File: src/rtl/filter_ctrl_pkg.sv
// Shared types and constants for the edge-pipeline filter controller.
// Holds the FSM state enum, register map and frame-size helper.
package filter_ctrl_pkg;

  typedef enum logic [1:0] {
    IDLE,
    ARMED,
    CAPTURE
  } state_t;

  localparam logic [2:0] REG_TH_HIGH = 3'd0;
  localparam logic [2:0] REG_TH_LOW  = 3'd1;
  localparam logic [2:0] REG_BR_ADD  = 3'd2;
  localparam logic [2:0] REG_BR_SUB  = 3'd3;
  localparam logic [2:0] REG_CTRL    = 3'd4;

  localparam int CTRL_START   = 0;
  localparam int CTRL_ABORT   = 1;
  localparam int CTRL_CLR_ERR = 2;

  function automatic int frame_pixels(input int h, input int v);
    return h * v;
  endfunction

endpackage

File: src/rtl/filter_ctrl_if.sv
// Host command write channel of the filter controller.
// Valid/ready write with a 3-bit register address and 8-bit data.
interface filter_ctrl_if;

  logic       valid;
  logic       ready;
  logic [2:0] addr;
  logic [7:0] data;

  modport master (
    output valid,
    output addr,
    output data,
    input  ready
  );

  modport slave (
    input  valid,
    input  addr,
    input  data,
    output ready
  );

endinterface

File: src/rtl/filter_ctrl_regs.sv
// Shadow/active filter configuration registers and command decode.
// Active values load from shadow on each frame boundary.
module filter_ctrl_regs
  import filter_ctrl_pkg::*;
#(
  parameter int DEF_TH_HIGH = 255,
  parameter int DEF_TH_LOW  = 250,
  parameter int DEF_BRIGHT  = 0
) (
  input  logic             clk,
  input  logic             rstn,
  input  logic             vs_rise,
  filter_ctrl_if.slave     cmd,
  output logic [7:0]       th_high,
  output logic [7:0]       th_low,
  output logic [7:0]       bright_add,
  output logic [7:0]       bright_sub,
  output logic             start,
  output logic             abort,
  output logic             clr_err
);

  logic [7:0] sh_high;
  logic [7:0] sh_low;
  logic [7:0] sh_add;
  logic [7:0] sh_sub;
  logic       wr;
  logic       is_ctrl;

  assign cmd.ready = 1'b1;
  assign wr        = cmd.valid & cmd.ready;
  assign is_ctrl   = wr && (cmd.addr == REG_CTRL);

  assign abort   = is_ctrl & cmd.data[CTRL_ABORT];
  assign start   = is_ctrl & cmd.data[CTRL_START]
                 & ~cmd.data[CTRL_ABORT];
  assign clr_err = is_ctrl & cmd.data[CTRL_CLR_ERR];

  always_ff @(posedge clk or negedge rstn) begin
    if (!rstn) begin
      sh_high <= 8'(DEF_TH_HIGH);
      sh_low  <= 8'(DEF_TH_LOW);
      sh_add  <= 8'(DEF_BRIGHT);
      sh_sub  <= 8'(DEF_BRIGHT);
    end else if (wr) begin
      unique case (1'b1)
        (cmd.addr == REG_TH_HIGH): sh_high <= cmd.data;
        (cmd.addr == REG_TH_LOW):  sh_low  <= cmd.data;
        (cmd.addr == REG_BR_ADD):  sh_add  <= cmd.data;
        (cmd.addr == REG_BR_SUB):  sh_sub  <= cmd.data;
        default: ;
      endcase
    end
  end

  // Low threshold never exceeds high; clamp at apply time.
  always_ff @(posedge clk or negedge rstn) begin
    if (!rstn) begin
      th_high    <= 8'(DEF_TH_HIGH);
      th_low     <= 8'(DEF_TH_LOW);
      bright_add <= 8'(DEF_BRIGHT);
      bright_sub <= 8'(DEF_BRIGHT);
    end else if (vs_rise) begin
      th_high    <= sh_high;
      th_low     <= (sh_low > sh_high) ? sh_high : sh_low;
      bright_add <= sh_add;
      bright_sub <= sh_sub;
    end
  end

endmodule

File: src/rtl/filter_ctrl.sv
// Filter controller top: vsync edge, capture FSM, pixel counters.
// Optional watchdog enabled by FILTER_CTRL_TIMEOUT_EN.
module filter_ctrl
  import filter_ctrl_pkg::*;
#(
  parameter int H_RES          = 640,
  parameter int V_RES          = 480,
  parameter int ADDR_W         = 19,
  parameter int DEF_TH_HIGH    = 255,
  parameter int DEF_TH_LOW     = 250,
  parameter int DEF_BRIGHT     = 0,
  parameter int TIMEOUT_CYCLES = 1000000
) (
  input  logic              clk,
  input  logic              rstn,
  input  logic              i_vsync,
  input  logic              i_de,
  filter_ctrl_if.slave      cmd,
  output logic [7:0]        o_th_high,
  output logic [7:0]        o_th_low,
  output logic [7:0]        o_bright_add,
  output logic [7:0]        o_bright_sub,
  output logic              o_pix_we,
  output logic [ADDR_W-1:0] o_pix_addr,
  output logic              o_busy,
  output logic              o_done,
  output logic              o_err
);

  localparam int FRAME = frame_pixels(H_RES, V_RES);
  localparam logic [ADDR_W:0] FRAME_CNT = (ADDR_W+1)'(FRAME);
  localparam logic [ADDR_W-1:0] LAST_ADDR = ADDR_W'(FRAME-1);

  state_t            state;
  state_t            state_n;
  logic              vsync_d;
  logic              vs_rise;
  logic              start;
  logic              abort;
  logic              clr_err;
  logic              timeout;
  logic              cap_clr;
  logic              done_n;
  logic              err_set;
  logic              in_cap;
  logic [ADDR_W:0]   cnt;
  logic [ADDR_W-1:0] addr;

  filter_ctrl_regs #(
    .DEF_TH_HIGH (DEF_TH_HIGH),
    .DEF_TH_LOW  (DEF_TH_LOW),
    .DEF_BRIGHT  (DEF_BRIGHT)
  ) u_regs (
    .clk        (clk),
    .rstn       (rstn),
    .vs_rise    (vs_rise),
    .cmd        (cmd),
    .th_high    (o_th_high),
    .th_low     (o_th_low),
    .bright_add (o_bright_add),
    .bright_sub (o_bright_sub),
    .start      (start),
    .abort      (abort),
    .clr_err    (clr_err)
  );

  always_ff @(posedge clk or negedge rstn) begin
    if (!rstn) vsync_d <= 1'b0;
    else       vsync_d <= i_vsync;
  end

  assign vs_rise = i_vsync & ~vsync_d;

`ifdef FILTER_CTRL_TIMEOUT_EN
  localparam int WD_W = $clog2(TIMEOUT_CYCLES + 1);
  localparam logic [WD_W-1:0] WD_LAST = WD_W'(TIMEOUT_CYCLES-1);

  logic [WD_W-1:0] wdog;

  always_ff @(posedge clk or negedge rstn) begin
    if (!rstn)
      wdog <= '0;
    else if (state == IDLE || vs_rise)
      wdog <= '0;
    else if (wdog != WD_LAST)
      wdog <= wdog + 1'b1;
  end

  assign timeout = (state != IDLE) && (wdog == WD_LAST) && !vs_rise;
`else
  assign timeout = (TIMEOUT_CYCLES < 0);
`endif

  always_ff @(posedge clk or negedge rstn) begin
    if (!rstn) state <= IDLE;
    else       state <= state_n;
  end

  always_comb begin
    state_n = state;
    cap_clr = 1'b0;
    done_n  = 1'b0;
    err_set = 1'b0;
    unique case (state)
      IDLE:    if (start) state_n = ARMED;
      ARMED:   if (vs_rise) begin
                 state_n = CAPTURE;
                 cap_clr = 1'b1;
               end
      CAPTURE: if (vs_rise) begin
                 state_n = IDLE;
                 done_n  = 1'b1;
                 err_set = (cnt != FRAME_CNT);
               end
      default: state_n = IDLE;
    endcase
    if (timeout) begin
      state_n = IDLE;
      done_n  = 1'b0;
      cap_clr = 1'b0;
      err_set = 1'b1;
    end
    if (abort) begin
      state_n = IDLE;
      done_n  = 1'b0;
      cap_clr = 1'b0;
      err_set = 1'b0;
    end
  end

  // Excess pixels are counted but never written past the last address.
  assign in_cap   = (state == CAPTURE);
  assign o_pix_we = in_cap & i_de & (cnt < FRAME_CNT);

  always_ff @(posedge clk or negedge rstn) begin
    if (!rstn) begin
      cnt  <= '0;
      addr <= '0;
    end else if (cap_clr) begin
      cnt  <= '0;
      addr <= '0;
    end else if (in_cap && i_de) begin
      if (~&cnt) cnt <= cnt + 1'b1;
      if (o_pix_we && addr != LAST_ADDR) addr <= addr + 1'b1;
    end
  end

  always_ff @(posedge clk or negedge rstn) begin
    if (!rstn) begin
      o_done <= 1'b0;
      o_err  <= 1'b0;
    end else begin
      o_done <= done_n;
      if (err_set)      o_err <= 1'b1;
      else if (clr_err) o_err <= 1'b0;
    end
  end

  assign o_pix_addr = addr;
  assign o_busy     = (state != IDLE);

endmodule

File: src/flat_wrapper.sv
// flat-port wrapper written by rule: the top's interface ports become plain ports
module filter_ctrl_flat import filter_ctrl_pkg::*;
#(
  parameter int H_RES          = 640,
  parameter int V_RES          = 480,
  parameter int ADDR_W         = 19,
  parameter int DEF_TH_HIGH    = 255,
  parameter int DEF_TH_LOW     = 250,
  parameter int DEF_BRIGHT     = 0,
  parameter int TIMEOUT_CYCLES = 1000000
)
  (clk, rstn, i_vsync, i_de, o_th_high, o_th_low, o_bright_add, o_bright_sub, o_pix_we, o_pix_addr, o_busy, o_done, o_err, cmd_valid, cmd_addr, cmd_data, cmd_ready);
  filter_ctrl_if cmd_i ();
  input  logic clk;
  input  logic rstn;
  input  logic i_vsync;
  input  logic i_de;
  output logic [7:0] o_th_high;
  output logic [7:0] o_th_low;
  output logic [7:0] o_bright_add;
  output logic [7:0] o_bright_sub;
  output logic o_pix_we;
  output logic [ADDR_W-1:0] o_pix_addr;
  output logic o_busy;
  output logic o_done;
  output logic o_err;
  input wire logic [$bits(cmd_i.valid)-1:0] cmd_valid;
  input wire logic [$bits(cmd_i.addr)-1:0] cmd_addr;
  input wire logic [$bits(cmd_i.data)-1:0] cmd_data;
  output wire logic [$bits(cmd_i.ready)-1:0] cmd_ready;
  assign cmd_i.valid = cmd_valid;
  assign cmd_i.addr = cmd_addr;
  assign cmd_i.data = cmd_data;
  assign cmd_ready = cmd_i.ready;
  filter_ctrl #(.H_RES(H_RES), .V_RES(V_RES), .ADDR_W(ADDR_W), .DEF_TH_HIGH(DEF_TH_HIGH), .DEF_TH_LOW(DEF_TH_LOW), .DEF_BRIGHT(DEF_BRIGHT), .TIMEOUT_CYCLES(TIMEOUT_CYCLES)) u_core (.clk(clk), .rstn(rstn), .i_vsync(i_vsync), .i_de(i_de), .cmd(cmd_i), .o_th_high(o_th_high), .o_th_low(o_th_low), .o_bright_add(o_bright_add), .o_bright_sub(o_bright_sub), .o_pix_we(o_pix_we), .o_pix_addr(o_pix_addr), .o_busy(o_busy), .o_done(o_done), .o_err(o_err));
endmodule
File: config.mk
export PLATFORM = ihp-sg13g2
export DESIGN_NAME = filter_ctrl_flat
export DESIGN_NICKNAME = d
export VERILOG_FILES = /design/src/rtl/filter_ctrl_pkg.sv /design/src/rtl/filter_ctrl_if.sv /design/src/rtl/filter_ctrl_regs.sv /design/src/rtl/filter_ctrl.sv /design/src/flat_wrapper.sv
export SDC_FILE = /design/constraint.sdc
export NUM_CORES = 1
export LEC_CHECK = 0
export BUFFER_PORTS_ARGS = -buffer_cell sg13g2_buf_2
export CORE_MARGIN = 24
export CORE_UTILIZATION = 41
export DETAILED_ROUTE_END_ITERATION = 6
export PLACE_DENSITY = 0.57
export SETUP_SLACK_MARGIN = 0.02
export SLEW_MARGIN = 0
export SYNTH_ARGS = -nofsm -noshare
export SYNTH_HDL_FRONTEND = slang
export SYNTH_SLANG_ARGS = --single-unit
File: constraint.sdc
create_clock -name clk -period 1.8 [get_ports clk]
set_input_delay 0.36 -clock clk [delete_from_list [all_inputs] [get_ports clk]]
set_output_delay 0.36 -clock clk [all_outputs]
set_load 0.005 [all_outputs]
# Yosys cells after proc, flatten, opt, wreduce, memory -nomap -nowiden
# Cells that the tools add are included.
dict set report op_classes {
  n_bitwise 9
  magnitude_cmp 2
  mux 22
  reduce_logical 17
  add_sub_neg 2
  n_eq_ne 12
}
# operator n
set ops {}
lappend ops {{$mux 20} 3}
lappend ops {{$mux 19} 3}
lappend ops {{$add 20x1->20 const B} 1}
lappend ops {{$lt 20x19->1 const B} 1}
lappend ops {{$ne 20x19->1 const B} 1}
lappend ops {{$reduce_and 20->1} 1}
lappend ops {{$add 19x1->19 const B} 1}
lappend ops {{$ne 19x19->1 const B} 1}
lappend ops {{$reduce_and 2->1} 6}
lappend ops {{$mux 1} 10}
lappend ops {{$gt 8x8->1} 1}
lappend ops {{$mux 2} 4}
lappend ops {{$mux 8} 1}
lappend ops {{$reduce_bool 2->1} 4}
lappend ops {{$and 1x1->1} 7}
lappend ops {{$eq 3x2->1 const B} 2}
lappend ops {{$ne 3x2->1 const B} 2}
lappend ops {{$pmux 2 s3} 1}
lappend ops {{$eq 3x1->1 const B} 1}
lappend ops {{$eq 3x3->1 const B} 1}
lappend ops {{$logic_and 1x1->1} 3}
lappend ops {{$logic_not 3->1} 1}
lappend ops {{$ne 3x1->1 const B} 1}
lappend ops {{$reduce_and 3->1} 1}
lappend ops {{5 further kinds} 6}
dict set report word_totals {
  ff_bits 108
  output_inout_bits 56
  wordCells 78
}

# Logic depth before layout (Yosys ltp)
# Gate-level depths: netlist of run 1.
dict set report depth {
  ltp_word 7
  depth_mapped 10
  mapped_depth_nobuf 6
}

# Hierarchy
# From an unflattened synthesis of run 1, not the netlist that was laid out.
dict set report unflattened {
  hier_cells 529
  hier_area_um2 9550.8
}
# mod seq_area_each_um2 area_each_um2 n_inst cells_per_inst
set by_module_without_submodules {}
lappend by_module_without_submodules {filter_ctrl_regs 3135.3 4975.0 1 242}
lappend by_module_without_submodules {filter_ctrl 2155.5 4575.8 1 287}

# Worst setup path before layout of run 1
# OpenSTA, ideal clock, no wires.
dict set report synth_timing {
  path_type {in2reg}
  start {in i_de}
  end {reg u_core.addr[18] (netlist: u_core.o_pix_addr[18])}
  setup_time_ns 0.118
  setup_slack_ns 0.406
  path_stages 8
  arrival_ns 1.276
  path_cell_list {nand3b_1 -> buf_4 -> or2_1 -> a21o_1 -> buf_4 -> nor4_2 -> nand3_1 -> mux2_1}
}
dict set report synth_via {
  elab_chain_len 5
  word_cells_on_any_way 7
  classes_between {2 x bitwise; 5 x reduce/logical}
}
# element line
set synth_lines {}
lappend synth_lines {{from (decl)} flat_wrapper.sv:17} ;# input logic i_de;
lappend synth_lines {{$and 1x1->1 (2 in series)} filter_ctrl.sv:133} ;# assign o_pix_we = in_cap & i_de & (cnt < FRAME_CNT);
lappend synth_lines {{$logic_and 1x1->1} filter_ctrl.sv:144} ;# if (o_pix_we && addr != LAST_ADDR) addr <= addr + 1'b1;
lappend synth_lines {{$reduce_bool 2->1 (no line)} n/a}
lappend synth_lines {{$reduce_and 2->1 (no line) *} n/a}
lappend synth_lines {{to (signal assigned)} filter_ctrl.sv:144}
lappend synth_lines {{to (decl)} filter_ctrl.sv:47} ;# logic [ADDR_W-1:0] addr;
# Every way passes the cells marked *; elsewhere a longest branch is shown, timed or not.
# A chain may end at the register's enable or synchronous reset.

# Worst setup path after layout of run 1
dict set report layout_timing {
  start {reg u_core.state[0]}
  end {out o_pix_we}
}
dict set report layout_via {
  elab_chain_len 3
}
# element line
set layout_lines {}
lappend layout_lines {{from (decl)} filter_ctrl.sv:34} ;# state_t state;
lappend layout_lines {{from (signal assigned)} filter_ctrl.sv:96} ;# else state <= state_n;
lappend layout_lines {{$eq 2x2->1} filter_ctrl.sv:132} ;# assign in_cap = (state == CAPTURE);
lappend layout_lines {{$and 1x1->1 (2 in series)} filter_ctrl.sv:133}
lappend layout_lines {{to (decl)} flat_wrapper.sv:22} ;# output logic o_pix_we;
# No other way between the ends.

==> flow_metrics.env, run 1 <==
export IMPL_reg2reg_from="u_core.o_pix_addr[2]"
export IMPL_dp_slack_ns=0.220
export IMPL_port_buffers=70
export IMPL_wl_um=17000
export IMPL_combPwrFrac=0.104
export IMPL_placed_cells=588
export IMPL_min_period_over_period=0.852
export IMPL_p_sw_mw=1.19
export IMPL_max_stage_delay_ns=0.23
export IMPL_fmax_ghz=0.652
export IMPL_cts_setup_buffers=0
export IMPL_grt_pass1_vias=4048
export IMPL_violations="max-fanout violations"
export IMPL_start_util=0.420
export IMPL_vias_per_cell=6.08
export IMPL_r2r_slack_ns=0.28
export IMPL_synthTopCellsByCount="108 x dfrbpq_1, 49 x nor2_1, 44 x mux2_1, 41 x nand2_1"
export IMPL_status="finished, violations left"
export IMPL_crit_fanout=8
export IMPL_diodes=0
export IMPL_worst_setup_path_type="reg2out"
export IMPL_ir_drop_v=0.00707
export IMPL_grt_use_total=0.0590
export IMPL_worstPathCellList="nand3b_1 -> or2_1 -> a21o_1 -> inv_1 -> buf_2"
export IMPL_syn_cell_area_sq_um=9290
export IMPL_p_int_mw=5.49
export IMPL_tns_ns=0
export IMPL_synthCells=500
export IMPL_dr_total_vias=3701
export IMPL_grt_max_degree=17
export IMPL_fillers=1276
export IMPL_rsz0062_at_grt="no"
export IMPL_p_per_area_nw_per_um2=619
export IMPL_final_cell_area_sq_um=10800
export IMPL_drc=0
export IMPL_synth_top_area_cell="dfrbpq_1"
export IMPL_clkPwrFrac=0.301
export IMPL_ant_nets=0
export IMPL_cts_buffers=17
export IMPL_cpLargestDelayFamily="simple AND/OR/NAND/NOR gates"
export IMPL_ctsHoldBuffers=0
export IMPL_yosysTopAreaCellShare=0.569
export IMPL_grt_util_metal3=0.0939
export IMPL_drtIter0Drc=178
export IMPL_dp_final_hpwl_um=13100
export IMPL_die_x_um=199
export IMPL_final_core_util=0.487
export IMPL_place_congestion=0.507
export IMPL_dpl_cell_area_sq_um=10000
export IMPL_first_pass_iters=4
export IMPL_wl_per_cell_um=27.9
export IMPL_placementRows=39
export IMPL_ctsHtreeMaxLevel=4
export IMPL_rr_endpoint="u_core.o_pix_addr[3]"
export IMPL_fin_cells=609
export IMPL_seq_area_frac_synth=0.569
export IMPL_worstSetupStartpointType="flop"
export IMPL_busiest_layer="Metal2"
export IMPL_die_area_sq_um=39400
export IMPL_setup_viol=0
export IMPL_fin_crit_ns=1.53
export IMPL_coreArea_sq_um=22100
export IMPL_use_metal2=0.148
export IMPL_slew_headroom=0.843
export IMPL_hold_depth=1
export IMPL_rr_worst_depth=8
export IMPL_worstMarginPinSlew_ns=0.393
export IMPL_cap_violations=0
export IMPL_critPathArrivalTime_ns=1.17
export IMPL_die_h_um=199
export IMPL_cts_tree="built"
export IMPL_crit_required_ns=1.44
export IMPL_min_from="i_vsync"
export IMPL_cts_buffer_depth=2
export IMPL_tap_cells=0
export IMPL_switching_share=0.178
export IMPL_maxSlewViolCount=0
export IMPL_total_power_mw=6.67
export IMPL_synthTopCellsByArea="dfrbpq_1 57%, mux2_1 8.6%, nor2_1 3.8%"
export IMPL_clk_pin_slew_ns=0.03
export IMPL_finalHoldViolCount=0
export IMPL_setup_ws_ns=0.267
export IMPL_grt_pass1_wl_um=26700
export IMPL_worstPathBufferInverterCount=2
export IMPL_cp_slowest_cell="dfrbpq_1"
export IMPL_seqPwrFrac=0.595
export IMPL_post_cts_resized=0
export IMPL_syn_nets=516
export IMPL_numClockSinks=108
export IMPL_clk_latency_ns=0.30
export IMPL_boundaryPins=72
export IMPL_hold_slack_ns=0.171
export IMPL_hold_path_class="in2reg"
export IMPL_drive_gt1_frac=0.151
export IMPL_register_area_sq_um=5290
export IMPL_hold_path_end="u_core.vsync_d"
export IMPL_grt_overflow=0
export IMPL_area_delta_synth_final_pct=16.0
export IMPL_skew_ns=0.00972
export IMPL_grt_use_metal4=0
export IMPL_synth_main_ff_cell="dfrbpq_1"
export IMPL_synthMostInstantiatedCell="dfrbpq_1"
export IMPL_nets=623
export IMPL_cts_root_buf="buf_8"
export IMPL_endpoint_kind="primary output"
export IMPL_yosys_cell_types_count=32
export IMPL_grt_antenna_before_repair=0
export IMPL_power_leakage_nw=770
export IMPL_multi_input_comb_area_sq_um=3530
export IMPL_synth_avg_cell_area_sq_um=18.6
export IMPL_fanout_violations=1
export IMPL_ys_ff_latch=108
export IMPL_yosysWarnings=1
==> layout make-up <==
cell class / count / share of cell area
Clock buffer: 17 / 0.0695
Multi-Input combinational cell: 326 / 0.328
Sequential cell: 108 / 0.491
Timing Repair Buffer: 118 / 0.0919
Inverter: 35 / 0.0177
Tie cell: 1 / 0.000673
Clock inverter: 4 / 0.00202
==> power by group through the flow <==
stage	sequential, mW	combinational (mW)	clock [mW]
floorplan	3.92	0.423	0
global placement	3.99	0.695	0
detailed placement	4.00	0.704	0
CTS	3.97	0.714	2.05
global route	4.00	0.783	2.14
finish	3.97	0.695	2.01
==> flip-flops by register name (all words and copies together) (netlist names) <==
| register | cells |
|---|---|
| u_core.cnt | 20 |
| u_core.o_done | 1 |
| u_core.o_err | 1 |
| u_core.o_pix_addr | 19 |
| u_core.state | 2 |
| u_core.u_regs.bright_add | 8 |
| u_core.u_regs.bright_sub | 8 |
| u_core.u_regs.sh_add | 8 |
| u_core.u_regs.sh_high | 8 |
| u_core.u_regs.sh_low | 8 |
| u_core.u_regs.sh_sub | 8 |
| u_core.u_regs.th_high | 8 |
| u_core.u_regs.th_low | 8 |
| u_core.vsync_d | 1 |
==> worst max path at each step <==
stage | slack [ns] | cells after the start | from | endpoint
final | 0.27 | 5 | u_core.state[0] | o_pix_we
after CTS | 0.23 | 5 | u_core.state[0] | o_pix_we
after global placement | 0.25 | 8 | i_de | u_core.o_pix_addr[10]
after floorplan | 0.41 | 8 | i_de | u_core.o_pix_addr[18]
after global routing | 0.11 | 8 | u_core.o_pix_addr[2] | u_core.o_pix_addr[3]
after detailed placement | 0.22 | 8 | i_de | u_core.o_pix_addr[10]
==> logic make-up (layout without fill, tap and decap cells) <==
kind of cell	Yosys count	after routing	share of synthesized area
XOR/XNOR	34	34	0.0531
AND/OR/NAND/NOR	187	187	0.177
other	1	1	0.000781
multiplexers	44	44	0.0859
AO/OA/AOI/OAI	61	61	0.0636
flip-flops	108	108	0.569
buffers and inverters	65	174	0.0498
==> routing by layer <==
layer | up-vias | part of all wire | wire (um)
Metal3 | 24 | 0.44 | 7450
Metal1 | 1996 | - | -
Metal4 | 0 | 0.0065 | 111
Metal2 | 1681 | 0.56 | 9460
Metal5 | - | 0 | 0
==> layout by cell type (no fill, tap or decap), drive strengths merged, types with 3 or more instances in the layout <==
master / netlist / final
nand2: 41 / 41
a21o: 3 / 3
inv: 35 / 39
o21ai: 35 / 35
and2: 7 / 7
nand2b: 4 / 4
and3: 5 / 5
a22oi: 3 / 3
nand4: 12 / 12
nor3: 15 / 15
or2: 4 / 4
a21oi: 18 / 18
mux2: 44 / 44
nor4: 17 / 17
nor2b: 10 / 10
nor2: 49 / 49
buf: 30 / 135
xnor2: 23 / 23
xor2: 11 / 11
nand3: 18 / 18
dfrbpq: 108 / 108
(Power assumes the default switching activity.)
==> run 2, diff against run 1 <==
--- a/config.mk
+++ b/config.mk
@@ -8,6 +8,7 @@
 export BUFFER_PORTS_ARGS = -buffer_cell sg13g2_buf_2
 export CORE_MARGIN = 24
 export CORE_UTILIZATION = 41
+export CTS_BUF_LIST = sg13g2_buf_4 sg13g2_buf_8
 export DETAILED_ROUTE_END_ITERATION = 6
 export PLACE_DENSITY = 0.57
 export SETUP_SLACK_MARGIN = 0.02
==> flow_metrics.env, run 2 (same netlist as run 1, synthesis figures left out) <==
export IMPL_layout_common_cells="108 x dfrbpq_1, 70 x buf_2, 49 x nor2_1"
export IMPL_slew_headroom=0.850
export IMPL_ctsHtreeMaxLevel=4
export IMPL_crit_fanout=8
export IMPL_diodes=0
export IMPL_coreArea_sq_um=22100
export IMPL_setup_ws_ns=0.282
export IMPL_tns_ns=0
export IMPL_drive_gt1_frac=0.151
export IMPL_wl_metal3_um=7450
export IMPL_nets=623
export IMPL_port_buffers=70
export IMPL_grt_use_total=0.0587
export IMPL_wl_per_cell_um=27.7
export IMPL_cts_buffer_depth=2
export IMPL_grt_max_degree=17
export IMPL_top_register="u_core.cnt"
export IMPL_area_delta_synth_final_pct=12.3
export IMPL_min_period_over_period=0.843
export IMPL_combPwrFrac=0.117
export IMPL_place_congestion=0.507
export IMPL_hold_path_class="in2reg"
export IMPL_fmax_ghz=0.659
export IMPL_worst_setup_path_type="reg2reg"
export IMPL_fanout_violations=1
export IMPL_wl_metal2_um=9290
export IMPL_cap_violations=0
export IMPL_grt_antenna_before_repair=0
export IMPL_dr_total_vias=3689
export IMPL_wl_um=16900
export IMPL_violations="max-fanout violations"
export IMPL_post_cts_resized=0
export IMPL_crit_required_ns=1.91
export IMPL_finalHoldViolCount=0
export IMPL_p_per_area_nw_per_um2=567
export IMPL_power_leakage_nw=781
export IMPL_boundaryPins=72
export IMPL_critPathArrivalTime_ns=1.62
export IMPL_ant_nets=0
export IMPL_endpoint_kind="flop"
export IMPL_cts_setup_buffers=0
export IMPL_fin_crit_ns=1.52
export IMPL_grt_pass1_vias=4048
export IMPL_final_common_cell="dfrbpq_1"
export IMPL_tap_cells=0
export IMPL_fillers=1303
export IMPL_first_pass_iters=4
export IMPL_worstMarginPinSlew_ns=0.375
export IMPL_status="finished, violations left"
export IMPL_clkPwrFrac=0.213
export IMPL_grt_overflow=0
export IMPL_cts_root_buf="buf_8"
export IMPL_vias_per_cell=6.06
export IMPL_dp_final_hpwl_um=13100
export IMPL_skew_ns=0.00628
export IMPL_worstSetupStartpointType="flop"
export IMPL_ir_drop_v=0.00494
export IMPL_die_h_um=199
export IMPL_ctsHoldBuffers=0
export IMPL_dp_slack_ns=0.220
export IMPL_switching_share=0.181
export IMPL_p_sw_mw=1.07
export IMPL_cts_buffers=17
export IMPL_clk_latency_ns=0.23
export IMPL_clk_pin_slew_ns=0.03
export IMPL_grt_pass1_wl_um=26600
export IMPL_start_util=0.420
export IMPL_seqPwrFrac=0.670
export IMPL_setup_viol=0
export IMPL_die_x_um=199
export IMPL_numClockSinks=108
export IMPL_rsz0062_at_grt="no"
export IMPL_largest_register_ffs=20
export IMPL_drc=0
export IMPL_wl_metal4_um=136
export IMPL_die_area_sq_um=39400
export IMPL_maxSlewViolCount=0
export IMPL_p_int_mw=4.84
export IMPL_cts_tree="built"
export IMPL_placementRows=39
export IMPL_drtIter0Drc=177
-- run 2: cell count changes in the layout (fill, tap and decap cells not counted) --
| cell | delta |
|---|---|
| buf_16 | -16 |
| buf_8 | +16 |
-- run 2: critical path, stage by stage (launching register included) --
cell and delay (ns):
dfrbpq_1 0.24, and4_1 0.23, nand4_1 0.23, nor3_1 0.18, buf_1 0.19, buf_1 0.13, nor4_1 0.05, xnor2_1 0.10
nor2_1 0.05
-- run 2: through the flow --
step	hold WS, ns	cell area (sq um)	cells	total power [mW]	util
floorplan	0.260	9290	500	4.35	-
global placement	0.293	10000	588	4.69	0.452
detailed placement	0.292	10000	588	4.70	0.452
CTS	0.218	10400	609	5.98	0.471
global route	0.211	10400	609	6.16	0.471
finish	0.230	10400	609	5.92	0.471
-- run 2: final cells by class --
type | instances | area (sq um) | share of cell area
clock inverter | 4 | 21.8 | 0.00209
sequential | 108 | 5290 | 0.507
tie | 1 | 7.26 | 0.000696
inverter | 35 | 191 | 0.0183
multi-input combinational | 326 | 3530 | 0.339
clock buffer | 17 | 401 | 0.0384
timing repair buffer | 118 | 991 | 0.0949
-- run 2: worst paths after layout --
check	cells past startpoint	startpoint	endpoint	slack [ns]
max	8	u_core.o_pix_addr[2]	u_core.o_pix_addr[3]	0.28
min	1	i_vsync	u_core.vsync_d	0.23
max reg2reg	8	u_core.o_pix_addr[2]	u_core.o_pix_addr[3]	0.28
min reg2reg	2	u_core.u_regs.th_high[4]	u_core.u_regs.th_high[4]	0.30
max in group asynchronous	3	rstn	u_core.cnt[10]	0.89
min in group asynchronous	1	rstn	u_core.o_pix_addr[9]	0.38
-- run 2: per-layer routing --
metal,part of all wire,GRT usage,vias to the layer above
Metal5,0,0,-
Metal4,0.0081,0,0
Metal3,0.44,0.0946,27
Metal2,0.55,0.146,1670
Metal1,-,-,1992
-- run 2: power by group through the flow --
stage	logic, mW	clock network [mW]	registers [mW]
after floorplan	0.423	0	3.92
after global placement	0.695	0	3.99
after detailed placement	0.704	0	4.00
after CTS	0.712	1.30	3.97
after global routing	0.781	1.38	4.00
final	0.692	1.26	3.96
==> run 3, diff against run 2 <==
==> constraint.sdc (replaced) <==
create_clock -name clk -period 1.41 [get_ports clk]
set_input_delay 0.282 -clock clk [delete_from_list [all_inputs] [get_ports clk]]
set_output_delay 0.282 -clock clk [all_outputs]
set_load 0.005 [all_outputs]
==> flow_metrics.env, run 3 (same netlist as run 1, synthesis figures left out) <==
export IMPL_ir_drop_v=0.00801
export IMPL_grt_pass1_wl_um=26400
export IMPL_clk_pin_slew_ns=0.03
export IMPL_grt_pass1_vias=4017
export IMPL_fmax_ghz=0.741
export IMPL_first_pass_iters=4
export IMPL_worstSetupStartpointType="flop"
export IMPL_top_register="u_core.cnt"
export IMPL_finalHoldViolCount=0
export IMPL_wl_metal4_um=67
export IMPL_cts_root_buf="buf_8"
export IMPL_worstMarginPinSlew_ns=0.269
export IMPL_die_h_um=199
export IMPL_status="finished, violations left"
export IMPL_boundaryPins=72
export IMPL_nets=640
export IMPL_ant_nets=0
export IMPL_skew_ns=0.00457
export IMPL_start_util=0.420
export IMPL_ctsHtreeMaxLevel=4
export IMPL_port_buffers=70
export IMPL_worstPathCellList="nand3b_1 -> or2_1 -> a21o_2 -> buf_1 -> buf_1 -> nor4_1 -> xnor2_1 -> nor2_1"
export IMPL_wl_per_cell_um=26.9
export IMPL_dp_final_hpwl_um=13100
export IMPL_crit_required_ns=1.52
export IMPL_hold_path_class="in2reg"
export IMPL_place_congestion=0.512
export IMPL_wl_um=16800
export IMPL_coreArea_sq_um=22100
export IMPL_final_common_cell="dfrbpq_1"
export IMPL_wl_metal2_um=9360
export IMPL_cts_buffers=17
export IMPL_min_period_over_period=0.957
export IMPL_grt_overflow=0
export IMPL_placementRows=39
export IMPL_numClockSinks=108
export IMPL_hold_slack_ns=0.146
export IMPL_max_stage_delay_ns=0.22
export IMPL_grt_use_total=0.0587
export IMPL_fanout_violations=1
export IMPL_worst_setup_path_type="reg2reg"
export IMPL_cp_slowest_cell="nor4_1"
export IMPL_worstPathBufferInverterCount=2
export IMPL_dpl_cell_area_sq_um=10200
export IMPL_fillers=1303
export IMPL_cts_buffer_depth=2
export IMPL_grt_antenna_before_repair=0
export IMPL_cpLargestDelayFamily="simple AND/OR/NAND/NOR gates"
export IMPL_maxSlewViolCount=0
export IMPL_drive_gt1_frac=0.179
export IMPL_drtIter0Drc=180
export IMPL_diodes=0
export IMPL_final_cell_area_sq_um=10700
export IMPL_violations="max-fanout violations"
export IMPL_setup_viol=0
export IMPL_layout_common_cells="107 x dfrbpq_1, 80 x buf_2, 49 x nor2_1, 49 x buf_1, 44 x mux2_1"
export IMPL_slew_headroom=0.893
export IMPL_power_leakage_nw=770
export IMPL_cap_violations=0
export IMPL_die_area_sq_um=39400
export IMPL_vias_per_cell=6.04
export IMPL_fin_crit_ns=1.35
export IMPL_drc=0
export IMPL_cts_tree="built"
export IMPL_tap_cells=0
export IMPL_area_delta_synth_final_pct=14.8
export IMPL_grt_max_degree=17
export IMPL_dr_total_vias=3784
export IMPL_crit_top_cell="buf_1"
export IMPL_die_x_um=199
export IMPL_largest_register_ffs=20
export IMPL_clk_latency_ns=0.23
export IMPL_crit_fanout=5
export IMPL_critPathArrivalTime_ns=1.46
export IMPL_p_per_area_nw_per_um2=710
export IMPL_wl_metal3_um=7410
export IMPL_rsz0062_at_grt="yes"
export IMPL_endpoint_kind="flop"
export IMPL_tns_ns=0
==> run 3: layer usage <==
layer   global-route usage  part of all wire  vias to the layer above
Metal1                   -                 -                     2030
Metal2               0.146              0.56                     1731
Metal3              0.0940              0.44                       23
Metal4                   0            0.0040                        0
Metal5                   0                 0                        -
==> run 3: path summary, 6_finish.rpt <==
check / slack [ns] / start / cells past startpoint / to
worst max-delay path: 0.06 / u_core.state[1] / 8 / u_core.o_pix_addr[14]
worst min-delay path: 0.15 / i_vsync / 1 / u_core.vsync_d
worst max register to register: 0.06 / u_core.state[1] / 8 / u_core.o_pix_addr[14]
worst min register to register: 0.27 / u_core.state[1] / 1 / u_core.state[0]
max in group asynchronous: 0.63 / rstn / 3 / u_core.state[0]
min in group asynchronous: 0.31 / rstn / 1 / u_core.o_pix_addr[4]
==> run 3: where the power goes <==
part	internal, mW	switching [mW]	total, mW
registers	4.81	0.210	5.02
clock network	0.888	0.721	1.61
logic	0.507	0.443	0.950
==> run 3: cell type report <==
class                           count  area, sq um  share of cell area
Clock buffer                       17          401              0.0376
Clock inverter                      4         21.8             0.00204
Inverter                           35          191              0.0179
Multi-Input combinational cell    326         3570               0.334
Sequential cell                   108         5290               0.496
Tie cell                            1         7.26            0.000680
Timing Repair Buffer              135         1190               0.111
==> run 3: what timing repair did <==
| item | in CTS | in global routing |
|---|---|---|
| endpoints found under the hold margin | 0 | 0 |
| setup buffers | 3 | 3 |
| gates resized for setup | 2 | 4 |
| endpoints found under the setup margin | 1 | 30 |
| hold buffers | 0 | 0 |
| pin swaps | 2 | 5 |
==> run 3: through the flow <==
stage	setup WS [ns]	power [mW]	util	instances
3_5_place_dp	0.00334	6.03	0.458	600
2_1_floorplan	0.0938	5.55	-	500
5_1_grt	-0.0117	7.90	0.482	626
3_3_place_gp	0.0258	6.01	0.458	600
6_report	0.0609	7.58	0.482	626
4_1_cts	0.0401	7.65	0.478	623
